**src/rtl/ram_port_ctrl.sv**
```systemverilog
// ram_port_ctrl: valid/ready initiator for a one-hot word-select bit-sliced RAM port.
// Define RAM_PORT_CTRL_VERIFY_EN for post-write readback with sticky verify_err.
module ram_port_ctrl #(
  parameter int ADDR_W  = 2,
  parameter int DATA_W  = 4,
  parameter int WR_HOLD = 2,
  parameter int RD_WAIT = 1
) (
  input  logic                     clk,
  input  logic                     rst,
  input  logic                     req_valid,
  output logic                     req_ready,
  input  logic                     req_we,
  input  logic [ADDR_W-1:0]        req_addr,
  input  logic [DATA_W-1:0]        req_wdata,
  output logic                     rsp_valid,
  input  logic                     rsp_ready,
  output logic [DATA_W-1:0]        rsp_rdata,
  input  logic                     clear_start,
  output logic                     busy,
  output logic                     mem_rw,
  output logic [(1<<ADDR_W)-1:0]   mem_wordselect,
  output logic [DATA_W-1:0]        mem_data,
  input  logic [DATA_W-1:0]        mem_out
`ifdef RAM_PORT_CTRL_VERIFY_EN
  ,
  output logic                     verify_err
`endif
);

  localparam int WORDS = 1 << ADDR_W;
  localparam int CMAX  = (WR_HOLD > RD_WAIT) ? WR_HOLD : RD_WAIT;
  localparam int CNT_W = $clog2(CMAX + 1);

  typedef enum logic [2:0] {
    S_IDLE,
    S_WRITE,
    S_READ,
    S_RESP,
    S_CLEAR
`ifdef RAM_PORT_CTRL_VERIFY_EN
    ,
    S_VERIFY
`endif
  } state_t;

  state_t            state;
  logic [CNT_W-1:0]  cnt;
  logic [ADDR_W-1:0] widx;
`ifdef RAM_PORT_CTRL_VERIFY_EN
  logic [DATA_W-1:0] wdata_q;
  logic [DATA_W-1:0] vdata;
`endif

  function automatic logic [WORDS-1:0] onehot(
    input logic [ADDR_W-1:0] a
  );
    return WORDS'(1) << a;
  endfunction

  always_ff @(posedge clk) begin
    if (rst) begin
      state          <= S_IDLE;
      cnt            <= '0;
      widx           <= '0;
      req_ready      <= 1'b0;
      rsp_valid      <= 1'b0;
      rsp_rdata      <= '0;
      busy           <= 1'b0;
      mem_rw         <= 1'b0;
      mem_wordselect <= '0;
      mem_data       <= '0;
`ifdef RAM_PORT_CTRL_VERIFY_EN
      wdata_q        <= '0;
      vdata          <= '0;
      verify_err     <= 1'b0;
`endif
    end else begin
      unique case (state)
        S_IDLE: begin
          // clear wins over a same-cycle request
          if (clear_start) begin
            state          <= S_CLEAR;
            req_ready      <= 1'b0;
            busy           <= 1'b1;
            cnt            <= '0;
            widx           <= '0;
            mem_rw         <= 1'b1;
            mem_data       <= '0;
            mem_wordselect <= onehot('0);
          end else if (req_valid && req_ready) begin
            req_ready      <= 1'b0;
            busy           <= 1'b1;
            cnt            <= '0;
            mem_wordselect <= onehot(req_addr);
`ifdef RAM_PORT_CTRL_VERIFY_EN
            wdata_q        <= req_wdata;
`endif
            if (req_we) begin
              state    <= S_WRITE;
              mem_rw   <= 1'b1;
              mem_data <= req_wdata;
            end else begin
              state    <= S_READ;
              mem_rw   <= 1'b0;
              mem_data <= '0;
            end
          end else begin
            req_ready <= 1'b1;
          end
        end

        S_WRITE: begin
          if (cnt == CNT_W'(WR_HOLD - 1)) begin
            cnt      <= '0;
            mem_rw   <= 1'b0;
            mem_data <= '0;
`ifdef RAM_PORT_CTRL_VERIFY_EN
            state    <= S_VERIFY;
`else
            state          <= S_IDLE;
            mem_wordselect <= '0;
            req_ready      <= 1'b1;
            busy           <= 1'b0;
`endif
          end else begin
            cnt <= cnt + 1'b1;
          end
        end

        S_READ: begin
          if (cnt == CNT_W'(RD_WAIT - 1)) begin
            cnt            <= '0;
            rsp_rdata      <= mem_out;
            rsp_valid      <= 1'b1;
            mem_wordselect <= '0;
            state          <= S_RESP;
          end else begin
            cnt <= cnt + 1'b1;
          end
        end

        S_RESP: begin
          if (rsp_ready) begin
            rsp_valid <= 1'b0;
            req_ready <= 1'b1;
            busy      <= 1'b0;
            state     <= S_IDLE;
          end
        end

        S_CLEAR: begin
          if (cnt == CNT_W'(WR_HOLD - 1)) begin
            cnt <= '0;
            if (widx == ADDR_W'(WORDS - 1)) begin
              state          <= S_IDLE;
              mem_rw         <= 1'b0;
              mem_wordselect <= '0;
              req_ready      <= 1'b1;
              busy           <= 1'b0;
            end else begin
              widx           <= widx + 1'b1;
              mem_wordselect <= onehot(widx + 1'b1);
            end
          end else begin
            cnt <= cnt + 1'b1;
          end
        end

`ifdef RAM_PORT_CTRL_VERIFY_EN
        // sample on the RD_WAIT-th cycle, compare one cycle later
        S_VERIFY: begin
          if (cnt == CNT_W'(RD_WAIT - 1)) begin
            vdata          <= mem_out;
            mem_wordselect <= '0;
            cnt            <= cnt + 1'b1;
          end else if (cnt == CNT_W'(RD_WAIT)) begin
            if (vdata != wdata_q) verify_err <= 1'b1;
            cnt       <= '0;
            state     <= S_IDLE;
            req_ready <= 1'b1;
            busy      <= 1'b0;
          end else begin
            cnt <= cnt + 1'b1;
          end
        end
`endif

        default: state <= S_IDLE;
      endcase
    end
  end

endmodule

```
**config.mk**
```make
export PLATFORM = ihp-sg13g2
export DESIGN_NAME = ram_port_ctrl
export DESIGN_NICKNAME = d
export VERILOG_FILES = /design/src/rtl/ram_port_ctrl.sv
export SDC_FILE = /design/constraint.sdc
export NUM_CORES = 1
export LEC_CHECK = 0
export BUFFER_PORTS_ARGS = -buffer_cell sg13g2_buf_4
export CAP_MARGIN = 5
export CELL_PAD_IN_SITES_DETAIL_PLACEMENT = 0
export CELL_PAD_IN_SITES_GLOBAL_PLACEMENT = 1
export CORE_AREA = 18 18 93 96
export DETAILED_ROUTE_END_ITERATION = 8
export DIE_AREA = 0 0 111 114
export PLACE_DENSITY = 0.9
export SLEW_MARGIN = 20
export SYNTH_ARGS = -nofsm -noshare
export SYNTH_HDL_FRONTEND = slang
export SYNTH_SLANG_ARGS = --single-unit
```
**constraint.sdc**
```tcl
create_clock -name clk -period 1.8 [get_ports clk]
set_clock_uncertainty 0.05 [all_clocks]
set_input_delay 0.09 -clock clk [delete_from_list [all_inputs] [get_ports clk]]
set_output_delay 0.09 -clock clk [all_outputs]
set_load 0.03 [all_outputs]
```
==> metrics, run 1 <==
run status=finished clean; initial antenna violation count=0; Total Routing Usage GR=5.693%; cell area after synthesis=between 2000 and 3000 um^2; Worst Setup Slack, final=0.4760 ns; vias per std cell=5.724; worst slew margin relative to its limit=between 80% and 90%; final routed DRC violation total=0; pin count of the biggest net entering global routing=9; number of logic stages on the critical path including buffering=6; detailed-route wire length=around 5000 um; flip-flop cell with the highest count after synthesis=dfrbpq_1; clock network latency to the later pin of the worst-skew pair=0.19 ns; Final period util=73.56%; tightest hold margin=between 0.02 and 0.025 ns; depth of the CTS H-tree=2; Metal3 layer wire length in the routed design=around 2200 um; via count=1,265; wl on Metal2=approximately 2600 um; area overhead of the layout relative to synthesis=24.29%; Detailed Route Iter0 Violations=92; Post-Route Utilization=about 55%; row count=20; input/output buffers=31; synthesis-stage register bit count=23; Crit path buffers/inverters=1; total negative setup slack=0 ns; final antenna-violating net count=0; total leakage power=0.1687 uW; Tapcell Cnt=0; launching element of the worst setup path=state[0]; worst-margin pin slew=0.2662 ns; cells traversed along the worst timing path=buf_1, nor2_2, and2_1, a221oi_1, nand2_1, mux2_1; maximum frequency from static timing analysis=~760 MHz; worst path required time=around 1.8 ns; Post-DP HPWL=4174 um; total core area=5625 um^2; maximum count of clock buffers along a single path=2; Top Family by Delay on Critical Path=simple AND/OR/NAND/NOR gates; worst supply voltage drop on vdd=0.002554 V; setup fix buffers added after clock tree synthesis=0; combined flip-flop and latch cell area=between 1000 and 1500 um^2; cell area power density=about 440 nW/um^2; RSZ-0062 raised after global routing=false; leading cell types in the layout, fill and taps excluded=buf_4 (36), dfrbpq_1 (23), tiehi (23), nand2_1 (17), nor2_1 (15); Hold Path Depth=3; post-synthesis cell count=161; # diodes=0; Final min period=1.324 ns; total CTS buffers=5; floorplan die area=approximately 13,000 um^2; mean post-synth cell area=15.54 um^2; final weighted congestion in routability-driven placement=~0.52; cell at the root of the clock tree=buf_4; number of max-slew violations in the final report=0; clock tree from TritonCTS=done; worst setup path class=reg -> reg; RR Startpoint=state[0]; count of distinct cell types in the synthesized netlist=32; critical path capture point type=flop; count of yosys warnings during synthesis=1; max-fanout violation count=0; Worst R2R Path Depth=6; max cap viols=0; Post-CTS Hold Fix Bufs=0; Worst path max stage delay=about 0.26 ns; share of the yosys chip area belonging to registers=a little under half; slowest stage cell on the critical path=a221oi_1; die span in x=111 um; top-level I/O count=32; most frequent standard cell in the layout excluding fill and tap cells=buf_4; starting density of the core=around 44%; Final #Nets=approximately 240; worst flop-to-flop path endpoint=state[0]; TritonCTS Sinks=23; combined area of the multi-input logic cells=1181 um^2; crit path DAT=1.35 ns; R2R setup slack=approximately 0.48 ns; clock-pin slew reported for the worst setup and hold paths after clock tree synthesis=approximately 0.04 ns; Worst Hold Class=in -> reg; maximum fanout count along the critical path=8; final count of negative-setup-slack endpoints=0; PostCTS Resize Cnt=0; first-pass GRT wire length=7819 um; FILL cells=339; startpoint type of the worst setup path=flop; number of hold-slack violations in the final timing report=0; vertical die dimension=114 um; ratio of cells with drive above 1 in the final layout=about a fifth; Critical path destination=state[0]; Detailed Routing Iterations Pass 1=4; Post-Place Setup Slack=just under 0.5 ns; via count of the first global-routing pass=between 1,000 and 1,500; Remaining Overflow, GRT=0; routed length on Metal4=roughly 150 um; average wire length per cell after detail routing=approximately 23 um
## per-layer routing
metal   vias to the layer above  track usage, %  part of all wire (%)
Metal4                        0               0                   3.0
Metal5                        -               0                     0
Metal3                       28           8.615                    45
Metal2                      567           15.12                    52
Metal1                      670               -                     -
## logic make-up (layout without fill, tap and decap cells)
logic type | after synthesis | after routing | share of synthesized area [%]
flip-flops | 23 | 23 | 45.03
XOR/XNOR | 1 | 1 | 0.5801
buffers and inverters | 16 | 54 | 7.469
AND/OR/NAND/NOR | 83 | 83 | 30.96
AO/OA/AOI/OAI | 36 | 36 | 14.94
other | 1 | 23 | 0.2901
multiplexers | 1 | 1 | 0.7252
## registers in the layout, summed over array words and instances (netlist names)
name	flops
busy	1
cnt	2
mem_data	4
mem_rw	1
mem_wordselect	4
req_ready	1
rsp_rdata	4
rsp_valid	1
state	3
widx	2
## synth_stat cells (2+ instances only)
library cell	n	area, um^2
nor3_2	3	48.99
inv_1	9	48.99
a221oi_1	6	87.09
or2_1	2	18.14
buf_1	3	21.77
o21ai_1	12	108.9
nor3_1	9	81.65
nor2_2	3	32.66
nand2b_1	8	72.58
and2_1	5	45.36
buf_8	3	70.76
dfrbpq_1	23	1127
a21o_1	2	25.40
nor2_1	15	108.9
a21oi_1	14	127.0
nand2_1	17	123.4
nor4_2	2	43.55
nand3_1	5	45.36
nor2b_1	7	63.50
## power by group
group / internal [uW] / total [uW] / switching (uW)
clock network: 104 / 212 / 108
registers: 768 / 799 / 30.5
logic: 152 / 355 / 204
## worst min path at each step
| stage | start | endpoint | slack, ns |
|---|---|---|---|
| global placement | req_wdata[3] | mem_data[3] | 0.20 |
| finish | mem_out[0] | rsp_rdata[0] | 0.02 |
| detailed placement | mem_out[0] | rsp_rdata[0] | 0.22 |
| CTS | mem_out[0] | rsp_rdata[0] | 0.01 |
| floorplan | req_wdata[0] | mem_data[0] | 0.14 |
| global route | req_wdata[3] | mem_data[3] | 0.02 |
## worst reg2reg max path, stage delays in order, from the launching register on
cell and delay [ns]:
dfrbpq_1 0.23, buf_1 0.19, nor2_2 0.10, and2_1 0.12, a221oi_1 0.26, nand2_1 0.11
mux2_1 0.14
## layout make-up
| class | instances | share of cell area, % |
|---|---|---|
| Inverter | 9 | 1.575 |
| Tie cell | 23 | 5.368 |
| Multi-Input combinational cell | 121 | 37.98 |
| Clock buffer | 5 | 2.334 |
| Timing Repair Buffer | 39 | 16.34 |
| Sequential cell | 23 | 36.23 |
| Clock inverter | 1 | 0.1750 |
## per-stage QoR
stage	std cells	area, um^2	power, uW
2_1_floorplan	183	2662	1055
3_3_place_gp	215	3032	1153
3_5_place_dp	215	3032	1161
4_1_cts	221	3110	1373
5_1_grt	221	3110	1429
6_report	221	3110	1366
(Power assumes the default switching activity.)
==> run 2, diff against run 1 <==
--- a/config.mk
+++ b/config.mk
@@ -9,10 +9,10 @@
 export CAP_MARGIN = 5
 export CELL_PAD_IN_SITES_DETAIL_PLACEMENT = 0
 export CELL_PAD_IN_SITES_GLOBAL_PLACEMENT = 1
-export CORE_AREA = 18 18 93 96
+export CORE_AREA = 18 18 111 86
 export DETAILED_ROUTE_END_ITERATION = 8
-export DIE_AREA = 0 0 111 114
-export PLACE_DENSITY = 0.9
+export DIE_AREA = 0 0 129 104
+export PLACE_DENSITY = 0.85
 export SLEW_MARGIN = 20
 export SYNTH_ARGS = -nofsm -noshare
 export SYNTH_HDL_FRONTEND = slang
==> constraint.sdc (replaced) <==
create_clock -name clk -period 1.4 [get_ports clk]
set_clock_uncertainty 0.05 [all_clocks]
set_input_delay 0.07 -clock clk [delete_from_list [all_inputs] [get_ports clk]]
set_output_delay 0.07 -clock clk [all_outputs]
set_load 0.03 [all_outputs]
==> run 2 against run 1 <==
Count of clock-buffer cells in the layout stayed put. Global-route usage is 0.078 points higher. Clock power is 32% higher. Combinational power is 32% higher. Wire length is 2.1% higher. Sequential power is 29% higher. Non-clock buffer count is 9 higher. Hold slack better by 0.074 ns. First-iteration DRC count is 13% lower. Final area is 4.7% higher. Critical path depth stayed put. Critical path type unchanged. Critical endpoint unchanged. Largest cell class unchanged. Highest routed layer unchanged.
==> metrics, run 2 (same netlist as run 1, synthesis figures left out) <==
run status=finished clean; Clk network pwr share=between 10% and 20%; critical path capture point type=flop; maximum count of clock buffers along a single path=2; switching power summed over all nets=~450 uW; die span in x=129 um; Hold Path Depth=3; # diodes=0; leading cell types in the layout, fill and taps excluded=buf_4 (36), dfrbpq_1 (23), tiehi (23), nand2_1 (17), nor2_1 (15); max-fanout violation count=0; via count=about 1,300; TritonCTS Sinks=23; Total Routing Usage GR=under 10%; starting density of the core=42.03%; cell area power density=roughly 550 nW/um^2; total CTS buffers=5; number of max-slew violations in the final report=0; PostCTS Resize Cnt=0; row count=17; final routed DRC violation total=0; ratio of cells with drive above 1 in the final layout=just over 20%; detailed-route wire length=between 5000 and 6000 um; Detailed Route Iter0 Violations=80; Worst Hold Class=in -> reg; Final #Nets=~250; combinational share of power=between 20% and 30%; post-place instance area=3032 um^2; most frequent standard cell in the layout excluding fill and tap cells=buf_4; net switching fraction of the power=25.21%; worst flop-to-flop path endpoint=state[0]; worst supply voltage drop on vdd=~0.0035 V; Final period util=92.74%; area overhead of the layout relative to synthesis=30.17%; WHS Endpoint=mem_wordselect[3]; worst slew margin relative to its limit=between 80% and 90%; final count of negative-setup-slack endpoints=0; final instance area=about 3300 um^2; Post-DP HPWL=between 4000 and 5000 um; final weighted congestion in routability-driven placement=about 0.45; depth of the CTS H-tree=2; startpoint type of the worst setup path=flop; maximum frequency from static timing analysis=about 770 MHz; largest registers in the final layout=mem_data (4), mem_wordselect (4), rsp_rdata (4); FILL cells=~340; via count of the first global-routing pass=about 1,400; vertical die dimension=~100 um; Worst Min Path Start=req_addr[1]; Tapcell Cnt=0; Post-CTS Hold Fix Bufs=9; floorplan die area=~13,000 um^2; vias per std cell=between 5 and 6; Worst R2R Path Depth=6; RSZ-0062 raised after global routing=false; pin count of the biggest net entering global routing=9; Remaining Overflow, GRT=0; maximum fanout count along the critical path=7; total internal power=around 1300 uW; clock network latency to the later pin of the worst-skew pair=0.19 ns; top-level I/O count=32; final antenna-violating net count=0; worst-margin pin slew=roughly 0.28 ns; total negative setup slack=0 ns; clock-pin slew reported for the worst setup and hold paths after clock tree synthesis=0.05 ns; clock tree from TritonCTS=done; total core area=roughly 6000 um^2; average wire length per cell after detail routing=between 20 and 25 um; RR Startpoint=state[0]; Final min period=~1.3 ns; first-pass GRT wire length=8589 um; fraction of power consumed by sequential logic=58.0%; total leakage power=0.1882 uW; cell at the root of the clock tree=buf_4; worst path required time=between 1 and 1.5 ns; max cap viols=0; worst setup path class=reg -> reg; crit path DAT=1.33 ns; initial antenna violation count=0; input/output buffers=31; number of hold-slack violations in the final timing report=0; setup fix buffers added after clock tree synthesis=0; Detailed Routing Iterations Pass 1=4; R2R setup slack=0.10 ns
[run 2: per-layer routing]
metal / wire [um] / global-route usage [%] / up-vias
Metal1: - / - / 686
Metal2: 2765 / 14.17 / 545
Metal3: 2221 / 9.408 / 24
Metal4: 95 / 0 / 0
Metal5: 0 / 0 / -
[run 2: layout make-up]
class | count | area (um^2) | share of cell area (%)
tie cells | 23 | 166.9 | 5.125
clock inverters | 1 | 5.443 | 0.1671
repair buffers | 48 | 655.0 | 20.11
inverters | 9 | 48.99 | 1.504
multi-input cells | 121 | 1181 | 36.27
flip-flops and latches | 23 | 1127 | 34.60
clock buffers | 5 | 72.58 | 2.228
[run 2: power by group through the flow]
stage | clock [uW] | combinational (uW) | sequential (uW)
detailed placement | 0 | 449 | 1040
global placement | 0 | 443 | 1040
CTS | 295 | 466 | 1030
finish | 280 | 468 | 1030
floorplan | 0 | 277 | 1080
global route | 319 | 518 | 1040
[run 2: per-stage QoR]
step / total power [uW] / utilization (%) / hold WS [ns] / setup slack, ns / cells
finish: 1779 / 54.71 / 0.09480 / 0.1016 / 230
floorplan: 1357 / - / 0.1188 / 0.3366 / 183
detailed placement: 1493 / 50.93 / 0.1869 / 0.1455 / 215
global placement: 1483 / 50.93 / 0.1836 / 0.2022 / 215
global route: 1875 / 54.71 / 0.1066 / 0.0008509 / 230
CTS: 1793 / 54.71 / 0.09313 / 0.1285 / 230
[run 2: worst max-delay path by stage]
| stage | start | end | cells past startpoint |
|---|---|---|---|
| 2_1_floorplan | state[0] | mem_wordselect[0] | 6 |
| 3_3_place_gp | state[0] | state[0] | 6 |
| 3_5_place_dp | state[0] | state[0] | 6 |
| 4_1_cts | state[0] | state[0] | 6 |
| 5_1_grt | state[0] | state[0] | 6 |
| 6_report | state[0] | state[0] | 6 |
[run 2: critical path, stage by stage (launching register included)]
cell,delay (ns)
dfrbpq_1,0.25
buf_1,0.18
nor2_2,0.09
and2_1,0.12
a221oi_1,0.25
nand2_1,0.11
mux2_1,0.14
==> run 3, diff against run 2 <==
--- a/config.mk
+++ b/config.mk
@@ -7,11 +7,9 @@
 export LEC_CHECK = 0
 export BUFFER_PORTS_ARGS = -buffer_cell sg13g2_buf_4
 export CAP_MARGIN = 5
-export CELL_PAD_IN_SITES_DETAIL_PLACEMENT = 0
-export CELL_PAD_IN_SITES_GLOBAL_PLACEMENT = 1
-export CORE_AREA = 18 18 111 86
+export CORE_AREA = 18 18 87 90
 export DETAILED_ROUTE_END_ITERATION = 8
-export DIE_AREA = 0 0 129 104
+export DIE_AREA = 0 0 105 108
 export PLACE_DENSITY = 0.85
 export SLEW_MARGIN = 20
 export SYNTH_ARGS = -nofsm -noshare
==> run 3 against run 2 <==
First-iteration DRC count increased by 31%. Sequential power barely moved. Sequential share of layout area rose by 0.39 points. Largest cell class unchanged. Final cell count did not move. Clock power shrank 26%. Hold slack lost 0.068 ns. Wire length shrank 2.0%.
==> metrics, run 3 (same netlist as run 1, synthesis figures left out) <==
Hold Path Depth=3; row count=18; Worst path max stage delay=roughly 0.26 ns; maximum fanout count along the critical path=8; RSZ-0062 raised after global routing=false; vias per std cell=about 5.7; Remaining Overflow, GRT=0; crit path DAT=between 1 and 1.5 ns; final routed DRC violation total=0; fraction of power consumed by sequential logic=60.4%; vertical die dimension=between 100 and 150 um; cell area power density=526.3 nW/um^2; input/output buffers=31; Worst Hold Class=in -> reg; number of max-slew violations in the final report=0; most frequent standard cell in the layout excluding fill and tap cells=buf_4; pin count of the biggest net entering global routing=9; area overhead of the layout relative to synthesis=28.72%; cell type with the highest occurrence count on the critical path=buf_1; critical path capture point type=flop; Detailed Route Iter0 Violations=between 100 and 150; final antenna-violating net count=0; clock network latency to the later pin of the worst-skew pair=0.19 ns; final count of negative-setup-slack endpoints=0; Worst R2R Path Depth=6; cell at the root of the clock tree=buf_2; total internal power=~1300 uW; setup fix buffers added after clock tree synthesis=0; ratio of cells with drive above 1 in the final layout=about a fifth; wl on Metal2=roughly 2700 um; R2R setup slack=around 0.13 ns; Post-DP HPWL=between 3000 and 4000 um; worst path required time=about 1.4 ns; die span in x=105 um; worst-margin pin slew=~0.26 ns; total CTS buffers=5; top-level I/O count=32; Total Routing Usage GR=between 6 and 7%; average wire length per cell after detail routing=21.65 um; RR Startpoint=state[2]; Metal3 layer wire length in the routed design=2006 um; run status=finished clean; clock tree from TritonCTS=done; switching power summed over all nets=roughly 430 uW; detailed-route wire length=between 4000 and 5000 um; worst flop-to-flop path endpoint=state[0]; Final period util=90.38%; clock-pin slew reported for the worst setup and hold paths after clock tree synthesis=0.07 ns; net switching fraction of the power=roughly a quarter; slowest stage cell on the critical path=a221oi_1; TritonCTS Sinks=23; WHS Endpoint=rsp_rdata[0]; Final #Nets=around 250; max-fanout violation count=0; cells traversed along the worst timing path=buf_1, buf_1, and2_1, a221oi_1, nand2_1, mux2_1; total negative setup slack=0 ns; largest registers in the final layout=mem_data (4), mem_wordselect (4), rsp_rdata (4); final weighted congestion in routability-driven placement=between 0.5 and 0.6; routed length on Metal4=approximately 250 um; max cap viols=0; combinational share of power=approximately 28%; top metal layer carrying routed signals=Metal4; number of hold-slack violations in the final timing report=0; tightest hold margin=approximately 0.026 ns; startpoint type of the worst setup path=flop; leading cell types in the layout, fill and taps excluded=buf_4 (31), dfrbpq_1 (23), tiehi (23), nand2_1 (17), nor2_1 (15); first-pass GRT wire length=between 8000 and 9000 um; worst slew margin relative to its limit=between 80% and 90%; worst setup path class=reg -> reg; Clk network pwr share=~12%; Worst Min Path Start=mem_out[0]; via count=1,306; post-layout total power=around 1700 uW; total core area=~4700 um^2; worst supply voltage drop on vdd=0.006616 V; maximum frequency from static timing analysis=approximately 790 MHz; maximum count of clock buffers along a single path=2; total leakage power=0.1096 uW; floorplan die area=roughly 11,000 um^2; initial antenna violation count=0; Tapcell Cnt=0; starting density of the core=a little over half; Post-Route Utilization=between 60 and 70%; # diodes=0; depth of the CTS H-tree=2; via count of the first global-routing pass=around 1,300; Detailed Routing Iterations Pass 1=4; Final min period=approximately 1.3 ns
run 3: cell count changes in the layout (fill, tap and decap cells not counted), sizes merged:
cell | before | now
buf | 44 | 45
dlygate4sd3 | 9 | 8
run 3: power groups by stage:
stage / Clock (uW) / Sequential [uW] / Combinational (uW)
6_report: 206 / 1020 / 466
5_1_grt: 242 / 1030 / 509
4_1_cts: 216 / 1020 / 464
3_5_place_dp: 0 / 1040 / 447
3_3_place_gp: 0 / 1040 / 436
2_1_floorplan: 0 / 1080 / 277
run 3: critical path: cells and delay by family (launching register included):
kind            cells  cell delay, ns
flops               1            0.20
compound gates      1            0.26
simple gates        2            0.23
buf+inv             2            0.28
mux                 1            0.15
run 3: timing repair:
item / CTS / global route
endpoints found under the setup margin: 0 / 0
resized for setup: 0 / 0
hold buffers: 8 / 0
hold endpoints to repair: 9 / 0
run 3: cell type report:
| class | instances | area [um^2] |
|---|---|---|
| multi-input cells | 121 | 1181 |
| fillers | 235 | 1450 |
| tie cells | 23 | 166.9 |
| clock buffers | 5 | 45.36 |
| repair buffers | 48 | 645.9 |
| inverters | 9 | 48.99 |
| flip-flops and latches | 23 | 1127 |
| clock inverters | 1 | 5.443 |
run 3: metrics by stage:
step                      worst slack, ns  instances  cell area (um^2)
final                              0.1346        230              3221
after global routing              0.03992        230              3221
after CTS                          0.1270        230              3221
after detailed placement           0.1668        216              3039
after global placement             0.2023        216              3039
after floorplan                    0.3366        183              2662
run 3: how the worst max path moves through the flow:
stage | slack, ns | to | cells past startpoint | startpoint
2_1_floorplan | 0.34 | mem_wordselect[0] | 6 | state[0]
3_3_place_gp | 0.20 | state[0] | 6 | state[2]
3_5_place_dp | 0.17 | state[0] | 6 | state[2]
4_1_cts | 0.13 | state[0] | 6 | state[2]
5_1_grt | 0.04 | state[0] | 6 | state[2]
6_report | 0.13 | state[0] | 6 | state[2]
run 3: layer usage:
metal,GRT usage [%],up-vias
Metal1,-,683
Metal2,17.06,577
Metal3,9.335,46
Metal4,0.2878,0
Metal5,0,-
